<file path="src/rtl/text_frame_pkg.sv">
// Shared definitions for the text link framer/deframer pair.
package text_frame_pkg;

   typedef enum logic [1:0] {
      HUNT,
      LEN,
      PAYLOAD,
      CHK
   } state_t;

   localparam logic [1:0] ERR_NONE    = 2'd0;
   localparam logic [1:0] ERR_LEN_BAD = 2'd1;
   localparam logic [1:0] ERR_CHK_BAD = 2'd2;
   localparam logic [1:0] ERR_TIMEOUT = 2'd3;

   localparam logic [7:0] SOF_DEFAULT = 8'h7E;

endpackage

</file>
<file path="src/rtl/frame_gap_timer.sv">
// Mid-frame idle counter: fires once after TIMEOUT consecutive idle cycles.
module frame_gap_timer #(
   parameter int TIMEOUT = 16
) (
   input  logic clk,
   input  logic reset,
   input  logic run,
   input  logic kick,
   output logic expired
);

   localparam int TW = $clog2(TIMEOUT + 1);

   logic [TW-1:0] cnt;

   // A byte arriving on the final idle cycle beats the abort.
   assign expired = run && !kick && (cnt == TW'(TIMEOUT - 1));

   always_ff @(posedge clk or negedge reset) begin
      if (!reset) begin
         cnt <= '0;
      end else if (!run || kick || expired) begin
         cnt <= '0;
      end else begin
         cnt <= cnt + 1'b1;
      end
   end

endmodule

</file>
<file path="src/rtl/text_deframer.sv">
// Receive-side deframer: SOF, LEN, payload, XOR check byte.
// Optional DEFRAMER_STATS_EN adds saturating good/bad frame counters.
module text_deframer
   import text_frame_pkg::*;
#(
   parameter logic [7:0] SOF_BYTE = SOF_DEFAULT,
   parameter int         MAX_LEN  = 64,
   parameter int         TIMEOUT  = 16
) (
   input  logic       clk,
   input  logic       reset,
   input  logic       in_valid,
   input  logic [7:0] in_data,
   output logic       out_valid,
   output logic [7:0] out_data,
   output logic       out_last,
   output logic       frame_ok,
   output logic       frame_err,
   output logic [1:0] err_code,
   output logic       busy
`ifdef DEFRAMER_STATS_EN
   ,
   output logic [15:0] good_cnt,
   output logic [15:0] bad_cnt
`endif
);

   localparam int         CW        = $clog2(MAX_LEN + 1);
   localparam logic [7:0] MAX_LEN_B = 8'(MAX_LEN);

   state_t        state;
   logic [CW-1:0] remain;
   logic [7:0]    xsum;
   logic          expired;

   frame_gap_timer #(
      .TIMEOUT(TIMEOUT)
   ) u_gap (
      .clk    (clk),
      .reset  (reset),
      .run    (state != HUNT),
      .kick   (in_valid),
      .expired(expired)
   );

   always_ff @(posedge clk or negedge reset) begin
      if (!reset) begin
         state     <= HUNT;
         remain    <= '0;
         xsum      <= '0;
         out_valid <= 1'b0;
         out_data  <= '0;
         out_last  <= 1'b0;
         frame_ok  <= 1'b0;
         frame_err <= 1'b0;
         err_code  <= ERR_NONE;
         busy      <= 1'b0;
      end else begin
         out_valid <= 1'b0;
         out_last  <= 1'b0;
         frame_ok  <= 1'b0;
         frame_err <= 1'b0;
         if (in_valid) begin
            unique case (state)
               HUNT: begin
                  if (in_data == SOF_BYTE) begin
                     state <= LEN;
                     busy  <= 1'b1;
                  end
               end
               LEN: begin
                  if (in_data != 8'd0 && in_data <= MAX_LEN_B) begin
                     remain <= CW'(in_data);
                     xsum   <= in_data;
                     state  <= PAYLOAD;
                  end else begin
                     frame_err <= 1'b1;
                     err_code  <= ERR_LEN_BAD;
                     state     <= HUNT;
                     busy      <= 1'b0;
                  end
               end
               PAYLOAD: begin
                  out_valid <= 1'b1;
                  out_data  <= in_data;
                  xsum      <= xsum ^ in_data;
                  remain    <= remain - 1'b1;
                  if (remain == CW'(1)) begin
                     out_last <= 1'b1;
                     state    <= CHK;
                  end
               end
               CHK: begin
                  if (in_data == xsum) begin
                     frame_ok <= 1'b1;
                  end else begin
                     frame_err <= 1'b1;
                     err_code  <= ERR_CHK_BAD;
                  end
                  state <= HUNT;
                  busy  <= 1'b0;
               end
            endcase
         end else if (expired) begin
            frame_err <= 1'b1;
            err_code  <= ERR_TIMEOUT;
            state     <= HUNT;
            busy      <= 1'b0;
         end
      end
   end

`ifdef DEFRAMER_STATS_EN
   always_ff @(posedge clk or negedge reset) begin
      if (!reset) begin
         good_cnt <= '0;
         bad_cnt  <= '0;
      end else begin
         if (frame_ok && good_cnt != 16'hFFFF)
            good_cnt <= good_cnt + 1'b1;
         if (frame_err && bad_cnt != 16'hFFFF)
            bad_cnt <= bad_cnt + 1'b1;
      end
   end
`endif

endmodule

</file>
<file path="config.mk">
export PLATFORM = ihp-sg13g2
export DESIGN_NAME = text_deframer
export DESIGN_NICKNAME = d
export VERILOG_FILES = /design/src/rtl/text_frame_pkg.sv /design/src/rtl/frame_gap_timer.sv /design/src/rtl/text_deframer.sv
export SDC_FILE = /design/constraint.sdc
export NUM_CORES = 1
export LEC_CHECK = 0
export ABC_AREA = 1
export BUFFER_PORTS_ARGS = -buffer_cell sg13g2_buf_2
export CORE_MARGIN = 20
export CORE_UTILIZATION = 30
export DETAILED_ROUTE_END_ITERATION = 8
export PLACE_DENSITY = 0.49
export SLEW_MARGIN = 10
export SYNTH_ARGS = -nofsm -noshare
export SYNTH_HDL_FRONTEND = slang
export SYNTH_SLANG_ARGS = --single-unit
</file>
<file path="constraint.sdc">
create_clock -name clk -period 1.45 [get_ports clk]
set_clock_uncertainty 0.2 [all_clocks]
set_input_delay 0.29 -clock clk [delete_from_list [all_inputs] [get_ports clk]]
set_output_delay 0.29 -clock clk [all_outputs]
set_load 0.005 [all_outputs]
</file>
Yosys cells after proc, flatten, opt, wreduce, memory -nomap -nowiden
Cells that the tools add are included.
W data, S select, Z words.
- order comparisons: 1
- equal/unequal tests: 14
- bitwise logic cells: 1
- add/sub/neg operators: 2
- reduce and logical (&&, ||, !) cells: 17
- multiplexer cells: 34
- operators with widths (kind ; count):
    $mux W2 ; 9
    $mux W1 ; 16
    $pmux W8 S2 ; 1
    $pmux W7 S2 ; 1
    $ne A3 B3 Y1 const B ; 4
    $eq A8 B7 Y1 const B ; 1
    $eq A8 B8 Y1 ; 1
    $le A8 B7 Y1 const B ; 1
    $mux W8 ; 1
    $pmux W2 S4 ; 1
    $reduce_and A4 Y1 ; 2
    $reduce_bool A8 Y1 ; 1
    $xor A8 B8 Y8 ; 1
    $eq A7 B1 Y1 const B ; 1
    $mux W7 ; 1
    $sub A7 B1 Y7 const B ; 1
    $reduce_and A3 Y1 ; 2
    $reduce_bool A2 Y1 ; 3
    $add A5 B1 Y5 const B ; 1
    $eq A5 B4 Y1 const B ; 1
    $mux W5 ; 1
    $eq A2 B2 Y1 const B ; 2
    $ne A4 B1 Y1 const B ; 1
    $pmux W2 S2 ; 1
    10 further kinds ; 14
- logic and storage cells: 80
- input bits: 11
- bits in registers: 37

Longest topological paths before layout
Gate-level depths: netlist of the first run.
- word-level depth: 5
- gate-level depth with buffers: 10

By module
From an unflattened synthesis of the first run, not the netlist that was laid out.
- cell total of the unflattened synthesis: 240
- area, all modules: 3590.7 um^2
- by module, submodules not included (module ; area each (um^2) ; cells an instance ; instances):
    text_deframer ; 3186.1 ; 218 ; 1
    frame_gap_timer ; 404.6 ; 22 ; 1

Worst setup path after synthesis of the first run
No wires, ideal clock.
- path kind: input-to-reg
- start point: input in_valid
- end point: register xsum[0]
- setup time: 0.128 ns
- arrival: 0.934 ns
- data required time: 1.122 ns
- stages: 7
- slack: 0.188 ns
- cells stage by stage: inv_1 nor4_1 nand3_1 nand2_2 buf_2 nand2_1 o21ai_1
- longest elaborated chain between the ends: 1
- ends and longest elaborated chain (item ; line ; RTL):
    start, declared ; text_deframer.sv:12 ; input logic in_valid,
    $reduce_and A3 Y1 (no source line) ; -- ;
    end signal, assigned ; text_deframer.sv:74 ; xsum <= in_data;
    end signal, assigned ; text_deframer.sv:86 ; xsum <= xsum ^ in_data;
    end, declared ; text_deframer.sv:33 ; logic [7:0] xsum;
No other way between the ends.
A chain may end at the register's enable or synchronous reset.

Worst setup path after layout of the first run
- start point: register u_gap.cnt[0]
- end point: register err_code[0]
- longest elaborated chain between the ends: 4
- ends and longest elaborated chain (item ; line ; RTL):
    start, declared ; frame_gap_timer.sv:14 ; logic [TW-1:0] cnt;
    start signal, assigned ; frame_gap_timer.sv:25 ; cnt <= cnt + 1'b1;
    $eq A5 B4 Y1 ; frame_gap_timer.sv:17 ; assign expired = run && !kick && (cnt == TW'(TIMEOUT - 1));
    $logic_and A1 B1 Y1 ; frame_gap_timer.sv:17 ;
    $reduce_bool A2 Y1 (no source line) ; -- ;
    $reduce_and A4 Y1 (no source line) ; -- ;
    end signal, assigned ; text_deframer.sv:56 ; err_code <= ERR_NONE;
    end signal, assigned ; text_deframer.sv:78 ; err_code <= ERR_LEN_BAD;
    end signal, assigned ; text_deframer.sv:98 ; err_code <= ERR_CHK_BAD;
    end, declared ; text_deframer.sv:19 ; output logic [1:0] err_code,
No other way between the ends.

==> results of run 1 <==
## worst max-delay path: cells and delay by family, from the launching register on
family,cells,cell delay [ns]
simple gates,6,0.65
compound gates,1,0.15
flops,1,0.20
## metal layers
metal / routed length [µm] / vias up
Metal1: - / 928
Metal2: 3300 / 726
Metal3: 3280 / 10
Metal4: 97 / 0
Metal5: 0 / -
## path summary, 6_finish.rpt
check / to / startpoint / cells after the start / slack (ns)
setup / recovery: err_code[0] / u_gap.cnt[0] / 7 / 0.14
hold / removal: u_gap.cnt[0] / u_gap.cnt[0] / 1 / 0.08
setup reg to reg: err_code[0] / u_gap.cnt[0] / 7 / 0.14
hold reg to reg: u_gap.cnt[0] / u_gap.cnt[0] / 1 / 0.08
max in group asynchronous: out_data[6] / reset / 3 / 0.62
min in group asynchronous: state[0] / reset / 1 / 0.11
## kinds of logic after synthesis
| kind of cell | count (synthesis) | synth area share [%] |
|---|---|---|
| simple gates | 115 | 26.1 |
| compound gates | 37 | 9.52 |
| buf+inv | 34 | 6.79 |
| flops | 37 | 51.4 |
| mux | 4 | 2.06 |
| xor+xnor | 10 | 4.12 |
## synth_stat cells (all sizes together)
| master | number | share of area (%) |
|---|---|---|
| o21ai | 20 | 5.1 |
| nor3 | 6 | 2.0 |
| buf | 5 | 2.1 |
| xnor2 | 7 | 2.9 |
| xor2 | 3 | 1.2 |
| a21oi | 17 | 4.4 |
| nand2b | 2 | 0.51 |
| nand2 | 49 | 10 |
| nand4 | 4 | 1.2 |
| nor2b | 2 | 0.51 |
| inv | 29 | 4.7 |
| nor4 | 2 | 0.62 |
| and2 | 1 | 0.26 |
| nor2 | 38 | 8.0 |
| nand3 | 11 | 2.8 |
| dfrbpq | 37 | 51 |
| mux2 | 4 | 2.1 |
## power groups by stage
stage	clock, mW	combinational (mW)	sequential, mW
after global routing	0.521	0.937	2.01
after floorplan	0	0.521	1.97
after CTS	0.483	0.835	1.98
final	0.465	0.820	1.98
after detailed placement	0	0.832	2.00
after global placement	0	0.828	2.00
## sequential cells by signal, indices dropped and copies added (netlist names)
name	count
out_data	8
xsum	8
remain	7
u_gap.cnt	5
err_code	2
state	2
busy	1
frame_err	1
frame_ok	1
out_last	1
out_valid	1
## metrics by stage
| stage | setup slack, ns | utilization (%) | hold slack, ns | cells | total power, mW |
|---|---|---|---|---|---|
| finish | 0.144 | 37.5 | 0.0775 | 303 | 3.26 |
| global route | 0.000767 | 37.5 | 0.0763 | 303 | 3.47 |
| CTS | 0.104 | 37.4 | 0.0796 | 303 | 3.30 |
| detailed placement | -0.0349 | 36.1 | 0.0702 | 291 | 2.83 |
| global placement | -0.0319 | 36.1 | 0.0584 | 291 | 2.83 |
| floorplan | 0.188 | - | 0.0453 | 237 | 2.49 |
## final cells by class
class | instances | share of cell area (%)
Sequential cell | 37 | 43.8
Multi-Input combinational cell | 166 | 35.9
Timing Repair Buffer | 59 | 12.7
Inverter | 29 | 4.04
Clock buffer | 9 | 3.16
Clock inverter | 3 | 0.395
==> impl_metrics.tcl, run 1 <==
set metrics [dict create \
    outcome "finished, final reports clean" \
    drv_fanout 0 \
    post_cts_resized 0 \
    cp-start-kind "flop" \
    cts_buffers 9 \
    final_common_cell "nand2_1" \
    place_congestion 0.464 \
    syn_area_mm2 0.00353 \
    cts_sinks 37 \
    grt_overflow 0 \
    port_buffers 25 \
    max_cap_viol_count 0 \
    place_area_mm2 0.00398 \
    finalCritPeriodShare_pct 90.1 \
    path_cells "nand2_1 -> nor3_2 -> a21oi_1 -> nor2_1 -> nand3_1 -> nand2_1 -> nand2_1" \
    cts.path.max_buffers 2 \
    syn_nets 248 \
    wl_per_cell_um 22.0 \
    die_w_um 148 \
    use_metal3_pct 7.99 \
    grt_max_degree 9 \
    regArea_mm2 0.00181 \
    worst_ep_arrival_time_ns 1.21 \
    slowest_delay_ns 0.20 \
    dp_hpwl_um 5400 \
    pwr-share-clk_pct 14.3 \
    yosysSeqAreaShare_pct 51.4 \
    internal_power_mw 2.45 \
    cp_max_fo 4 \
    hp-class "flop to flop" \
    relSlewSlack_pct 91.2 \
    worst_pin_slew_ns 0.219 \
    seqPwrFrac_pct 60.6 \
    viasPerCell 5.49 \
    route.detailed.drc 0 \
    report.final.slew_viol_count 0 \
    worstSkewPairLatency_ns 0.22 \
    cp_slowest_cell "dfrbpq_1" \
    nWellTaps 0 \
    drive_above_1_share_pct 17.2 \
    irDropWorstVdd_mv 7.34 \
    required_ns 1.36 \
    nNetsFinal 313 \
    io_pins 26 \
    cts_post_setup_buffers_inserted 0 \
    core_mm2 0.0110 \
    p_sw_share_pct 24.8 \
    nFillCells 752 \
    clkSlewWorstSetupHoldPaths_ns 0.04 \
    use_metal4_pct 0 \
    end_kind "flop" \
    rsz0062_at_grt "false" \
    drtIter0Drc 41 \
    ys_ff_latch 37 \
    grt_pass1_wl_um 10900 \
    finalHoldViolations 0 \
    initial_core_util_pct 32.0 \
    setup_viol 0 \
    diodes 0 \
    fin_crit_ns 1.31 \
    layout_common_cells "48 x nand2_1, 37 x dfrbpq_1, 36 x nor2_1" \
    grt_antenna_before_repair 0 \
    timing_worst_setup_path_type "flop to flop" \
    synth.distinct_cells 24 \
    ant_nets 0 \
    grt_pass1_vias 1813 \
    crit_top_cell "nand2_1" \
    ctsHoldBuffers 0 \
    syn2layout_area_growth_pct 17.3 \
    p_per_area_mw_per_mm2 789 \
    die_h_um 148 \
    max_clock_freq_mhz 766 \
    grt_util_all_layers_pct 4.51 \
    first_pass_iters 4 \
    routed_wl_um 6670 \
    grt_busiest_layer "Metal2" \
    cts_tree "built" \
    multi_input_area_mm2 0.00149 \
    finalSetupTns_ns 0 \
    dieArea_mm2 0.0220 \
    p_switching_uw 810 \
    num_vias 1664 \
    grt.metal2_usage_pct 10.3 \
    p_comb_share_pct 25.1 \
    final_area_mm2 0.00414 \
    h-tree-depth 3 \
    syn_avg_cell_area_um2 14.9 \
    netlist_instances 237 \
    p_leak_nw 438 \
    fp-row-count 27 \
    cts-root-buf "buf_4" \
    yosys_warnings 1 \
]
(Power assumes the default switching activity.)
==> run 2: changes to the inputs <==
--- a/config.mk
+++ b/config.mk
@@ -7,10 +7,12 @@
 export LEC_CHECK = 0
 export ABC_AREA = 1
 export BUFFER_PORTS_ARGS = -buffer_cell sg13g2_buf_2
+export CELL_PAD_IN_SITES_DETAIL_PLACEMENT = 1
+export CELL_PAD_IN_SITES_GLOBAL_PLACEMENT = 2
 export CORE_MARGIN = 20
 export CORE_UTILIZATION = 30
 export DETAILED_ROUTE_END_ITERATION = 8
-export PLACE_DENSITY = 0.49
+export PLACE_DENSITY = 0.69
 export SLEW_MARGIN = 10
 export SYNTH_ARGS = -nofsm -noshare
 export SYNTH_HDL_FRONTEND = slang
==> run 2 against run 1 <==
Compared with the run above:
- first-iteration DRC count fell by 7.3%
- utilization rose by 0.41 points
- sequential share of layout area fell by 0.48 points
- critical path type unchanged
- highest routed layer unchanged
==> impl_metrics.tcl, run 2 (synthesis results as in run 1) <==
set metrics [dict create \
    worst-r2r-cell-count 7 \
    ant_nets 0 \
    end_kind "flop" \
    routed_wl_um 7440 \
    critPathLaunch "state[0]" \
    r2r-start "state[0]" \
    cts_tree "built" \
    grt_pass1_wl_um 11900 \
    place_area_mm2 0.00400 \
    clkSlewWorstSetupHoldPaths_ns 0.04 \
    diodes 0 \
    cts_sinks 37 \
    max_cap_viol_count 0 \
    top_regs "out_data: 8 flops, xsum: 8 flops, remain: 7 flops" \
    required_ns 1.35 \
    h-tree-depth 3 \
    nNetsFinal 323 \
    drtIter0Drc 38 \
    route.detailed.drc 0 \
    grt_max_degree 9 \
    syn2layout_area_growth_pct 18.6 \
    finalCritPeriodShare_pct 91.2 \
    setup.worst_path.end "xsum[0]" \
    worstSkewPairLatency_ns 0.23 \
    grt_overflow 0 \
    fp-row-count 27 \
    ctsHoldBuffers 0 \
    cp-start-kind "flop" \
    setup_viol 0 \
    final_area_mm2 0.00418 \
    fin_crit_ns 1.32 \
    irDropWorstVdd_mv 8.08 \
    cp_max_fo 7 \
    p_per_area_mw_per_mm2 787 \
    drive_above_1_share_pct 16.0 \
    worst_ep_arrival_time_ns 1.23 \
    relSlewSlack_pct 90.5 \
    dp_hpwl_um 6020 \
    final_common_cell "nand2_1" \
    cts_buffers 9 \
    worst_pin_slew_ns 0.237 \
    outcome "finished, final reports clean" \
    timing_worst_setup_path_type "flop to flop" \
    max_clock_freq_mhz 756 \
    die_h_um 148 \
    r2r_setup_slack_ns 0.13 \
    drv_fanout 0 \
    io_pins 26 \
    dieArea_mm2 0.0220 \
    hp-class "flop to flop" \
    die_w_um 148 \
    layout_common_cells "48 x nand2_1, 39 x buf_1, 37 x dfrbpq_1" \
    rr_endpoint "xsum[0]" \
    grt_antenna_before_repair 0 \
    viasPerCell 5.52 \
    finalSetupTns_ns 0 \
    port_buffers 25 \
    finalHoldViolations 0 \
    cts.path.max_buffers 2 \
    initial_core_util_pct 32.0 \
    grt_pass1_vias 1954 \
    core_mm2 0.0110 \
    place_congestion 0.461 \
    p_leak_nw 413 \
    nWellTaps 0 \
    wl_per_cell_um 23.8 \
    report.final.slew_viol_count 0 \
    grt_util_all_layers_pct 4.97 \
    cts-root-buf "buf_4" \
    num_vias 1729 \
    first_pass_iters 4 \
]
## run 2: cell types whose count changed in the layout (fill, tap and decap cells not counted)
cell     delta
a21oi_1     -1
a21oi_2     +1
buf_1      +14
buf_2       -2
buf_8       -2
nor2_1      -1
nor2_2      +1
## run 2: through the flow
stage	setup slack, ns	std cells	util, %	hold slack [ns]	total power [mW]
finish	0.127	313	37.9	0.0706	3.29
global route	-0.00987	313	37.9	0.0521	3.50
floorplan	0.188	237	-	0.0453	2.49
global placement	-0.0307	299	36.3	0.0565	2.82
detailed placement	-0.0743	299	36.3	0.0615	2.84
CTS	0.0173	311	37.6	0.0629	3.33
## run 2: worst min-delay path by stage
stage / depth (start not counted) / slack [ns] / startpoint / endpoint
6_report: 1 / 0.07 / u_gap.cnt[0] / u_gap.cnt[0]
2_1_floorplan: 1 / 0.05 / u_gap.cnt[0] / u_gap.cnt[0]
3_5_place_dp: 1 / 0.06 / u_gap.cnt[0] / u_gap.cnt[0]
4_1_cts: 2 / 0.06 / in_data[5] / out_data[5]
3_3_place_gp: 1 / 0.06 / u_gap.cnt[0] / u_gap.cnt[0]
5_1_grt: 2 / 0.05 / in_data[5] / out_data[5]
## run 2: per-layer routing
layer	routed length [µm]	track usage (%)	part of all wire, %
Metal5	0	0	0
Metal2	3880	11.9	52
Metal3	3510	8.34	47
Metal4	47	0	0.63
## run 2: area by class of cell
type	instances	area [µm²]
clock inverter	3	16.3
multi-input combinational	166	1500
inverter	29	167
clock buffer	9	131
timing repair buffer	69	561
fill	835	6840
sequential	37	1810
## run 2: repair_timing
item                                    in CTS  in global routing
endpoints found under the hold margin        0                  0
endpoints found under the setup margin       0                 16
resized for setup                            0                  3
setup buffers                                0                  2
## run 2: worst max-delay path, stage by stage, from the launching register on
cell	delay, ns
dfrbpq_1	0.22
inv_1	0.07
nor4_2	0.16
nand3_1	0.15
nand2_2	0.12
buf_1	0.16
nand2_1	0.08
o21ai_1	0.04
## run 2: power breakdown
part | internal [mW] | switching (mW) | total [mW]
combinational | 0.370 | 0.461 | 0.832
sequential | 1.84 | 0.142 | 1.98
clock | 0.233 | 0.240 | 0.474
total | 2.45 | 0.844 | 3.29
==> run 3: changes to the inputs <==
--- a/config.mk
+++ b/config.mk
@@ -10,9 +10,9 @@
 export CELL_PAD_IN_SITES_DETAIL_PLACEMENT = 1
 export CELL_PAD_IN_SITES_GLOBAL_PLACEMENT = 2
 export CORE_MARGIN = 20
-export CORE_UTILIZATION = 30
+export CORE_UTILIZATION = 37
 export DETAILED_ROUTE_END_ITERATION = 8
-export PLACE_DENSITY = 0.69
+export PLACE_DENSITY = 0.82
 export SLEW_MARGIN = 10
 export SYNTH_ARGS = -nofsm -noshare
 export SYNTH_HDL_FRONTEND = slang
==> run 3 against run 2 <==
Compared with the run above:
- wire length is 4.0% lower
- global-route usage is 0.48 points higher
- combinational power is 1% higher
- maximum frequency is 2.1% lower
- non-clock buffer count is 8 lower
- via count is 2.4% lower
- register-to-register slack worse by 0.03 ns
- critical path depth is 1 higher
- clock power hardly changed
- final cell count is 2.6% lower
- count of clock-buffer cells in the layout stayed put
- highest routed layer unchanged
- critical endpoint is now state[0]
- sequential power hardly changed
==> impl_metrics.tcl, run 3 (synthesis results as in run 1) <==
set metrics [dict create \
    required_ns 1.36 \
    p_sw_share_pct 25.6 \
    grt_max_degree 9 \
    first_pass_iters 4 \
    diodes 0 \
    total_power_mw 3.30 \
    cp_max_fo 4 \
    final_area_mm2 0.00417 \
    seqPwrFrac_pct 60.1 \
    worst_pin_slew_ns 0.251 \
    internal_power_mw 2.45 \
    timing_worst_setup_path_type "flop to flop" \
    nNetsFinal 315 \
    finalHoldViolations 0 \
    cts-root-buf "buf_4" \
    clkSlewWorstSetupHoldPaths_ns 0.04 \
    final_common_cell "nand2_1" \
    nWellTaps 0 \
    critPathLaunch "state[0]" \
    io_pins 26 \
    p_comb_share_pct 25.6 \
    relSlewSlack_pct 90.0 \
    setup_ws_ns 0.0985 \
    core_mm2 0.00921 \
    wl_per_cell_um 23.4 \
    outcome "finished, final reports clean" \
    nFillCells 663 \
    cts_sinks 37 \
    use_metal3_pct 8.44 \
    fin_crit_ns 1.35 \
    max_clock_freq_mhz 740 \
    finalCritPeriodShare_pct 93.2 \
    r2r-start "state[0]" \
    p_switching_uw 843 \
    end_kind "flop" \
    max_cap_viol_count 0 \
    use_metal4_pct 0 \
    cts.path.max_buffers 2 \
    place_area_mm2 0.00400 \
    layout_common_cells "48 x nand2_1, 37 x dfrbpq_1, 35 x nor2_1" \
    pwr-share-clk_pct 14.3 \
    die_w_um 138 \
    irDropWorstVdd_mv 16.6 \
    cts_buffers 9 \
    holdWs_ns 0.0696 \
    port_buffers 25 \
    grt_pass1_vias 1863 \
    route.detailed.drc 0 \
    drtIter0Drc 75 \
    die_h_um 138 \
    ant_nets 0 \
    dp_hpwl_um 5830 \
    grt_pass1_wl_um 11400 \
    fp-row-count 25 \
    grt_antenna_before_repair 0 \
    report.final.slew_viol_count 0 \
    routed_wl_um 7140 \
    h-tree-depth 3 \
    drive_above_1_share_pct 17.4 \
    grt_busiest_layer "Metal2" \
    viasPerCell 5.53 \
    cp-start-kind "flop" \
    top_regs "out_data: 8 flops, xsum: 8 flops, remain: 7 flops" \
    grt_overflow 0 \
    initial_core_util_pct 38.3 \
    syn2layout_area_growth_pct 18.1 \
    num_vias 1687 \
    worst_ep_arrival_time_ns 1.26 \
    p_leak_nw 305 \
    place_congestion 0.530 \
    grt.metal2_usage_pct 14.0 \
    rsz0062_at_grt "false" \
    place_ws_ns -0.0218 \
    p_per_area_mw_per_mm2 791 \
    setup_viol 0 \
    dieArea_mm2 0.0189 \
    hold_start "in_data[6]" \
    cts_tree "built" \
    ctsHoldBuffers 0 \
    drv_fanout 0 \
    grt_util_all_layers_pct 5.44 \
    worstSkewPairLatency_ns 0.23 \
    hp-class "input port to flop" \
    finalSetupTns_ns 0 \
]
-- run 3: cell types whose count changed in the layout (fill, tap and decap cells not counted) --
cell / previous run / this run
buf_8: 0 / 2
a21oi_1: 16 / 17
buf_1: 39 / 27
a21oi_2: 1 / 0
buf_4: 10 / 12
-- run 3: timing repair --
action	4_1_cts	5_1_grt
endpoints found under the setup margin	0	14
setup buffers	0	1
endpoints found under the hold margin	0	0
gates resized for setup	0	2
-- run 3: final cells by class --
class / instances / area, µm² / share of cell area, %
multi-input combinational: 166 / 1490 / 35.8
clock inverter: 3 / 16.3 / 0.392
clock buffer: 9 / 131 / 3.14
timing repair buffer: 61 / 550 / 13.2
sequential: 37 / 1810 / 43.5
inverter: 29 / 167 / 4.01
-- run 3: power groups by stage --
| stage | clock [mW] | combinational [mW] | sequential (mW) |
|---|---|---|---|
| 3_5_place_dp | 0 | 0.851 | 2.00 |
| 3_3_place_gp | 0 | 0.825 | 1.99 |
| 4_1_cts | 0.491 | 0.857 | 1.99 |
| 6_report | 0.472 | 0.843 | 1.98 |
| 2_1_floorplan | 0 | 0.521 | 1.97 |
| 5_1_grt | 0.534 | 0.959 | 2.01 |
-- run 3: worst paths after layout --
path                           endpoint  slack, ns  cells after the start
max                            state[0]        0.1                      8
min reg2reg                u_gap.cnt[0]       0.07                      1
min in group asynchronous   out_data[0]       0.09                      1
max reg2reg                    state[0]        0.1                      8
max in group asynchronous   out_data[2]       0.64                      2
min                         out_data[6]       0.07                      3
-- run 3: metal layers --
metal	vias to the layer above	routed length, µm
Metal1	930	-
Metal3	4	3170
Metal2	753	3960
Metal5	-	0
Metal4	0	5
-- run 3: through the flow --
stage | cells | util, %
2_1_floorplan | 237 | -
3_3_place_gp | 292 | 43.4
3_5_place_dp | 292 | 43.4
4_1_cts | 304 | 45.0
5_1_grt | 305 | 45.2
6_report | 305 | 45.2
-- run 3: critical path, stage by stage (launching register included) --
cell      delay, ns
dfrbpq_1       0.22
inv_1          0.07
buf_1          0.10
a21oi_1        0.11
a21oi_1        0.15
nor2_1         0.13
buf_1          0.14
nand2_1        0.06
a21oi_1        0.06
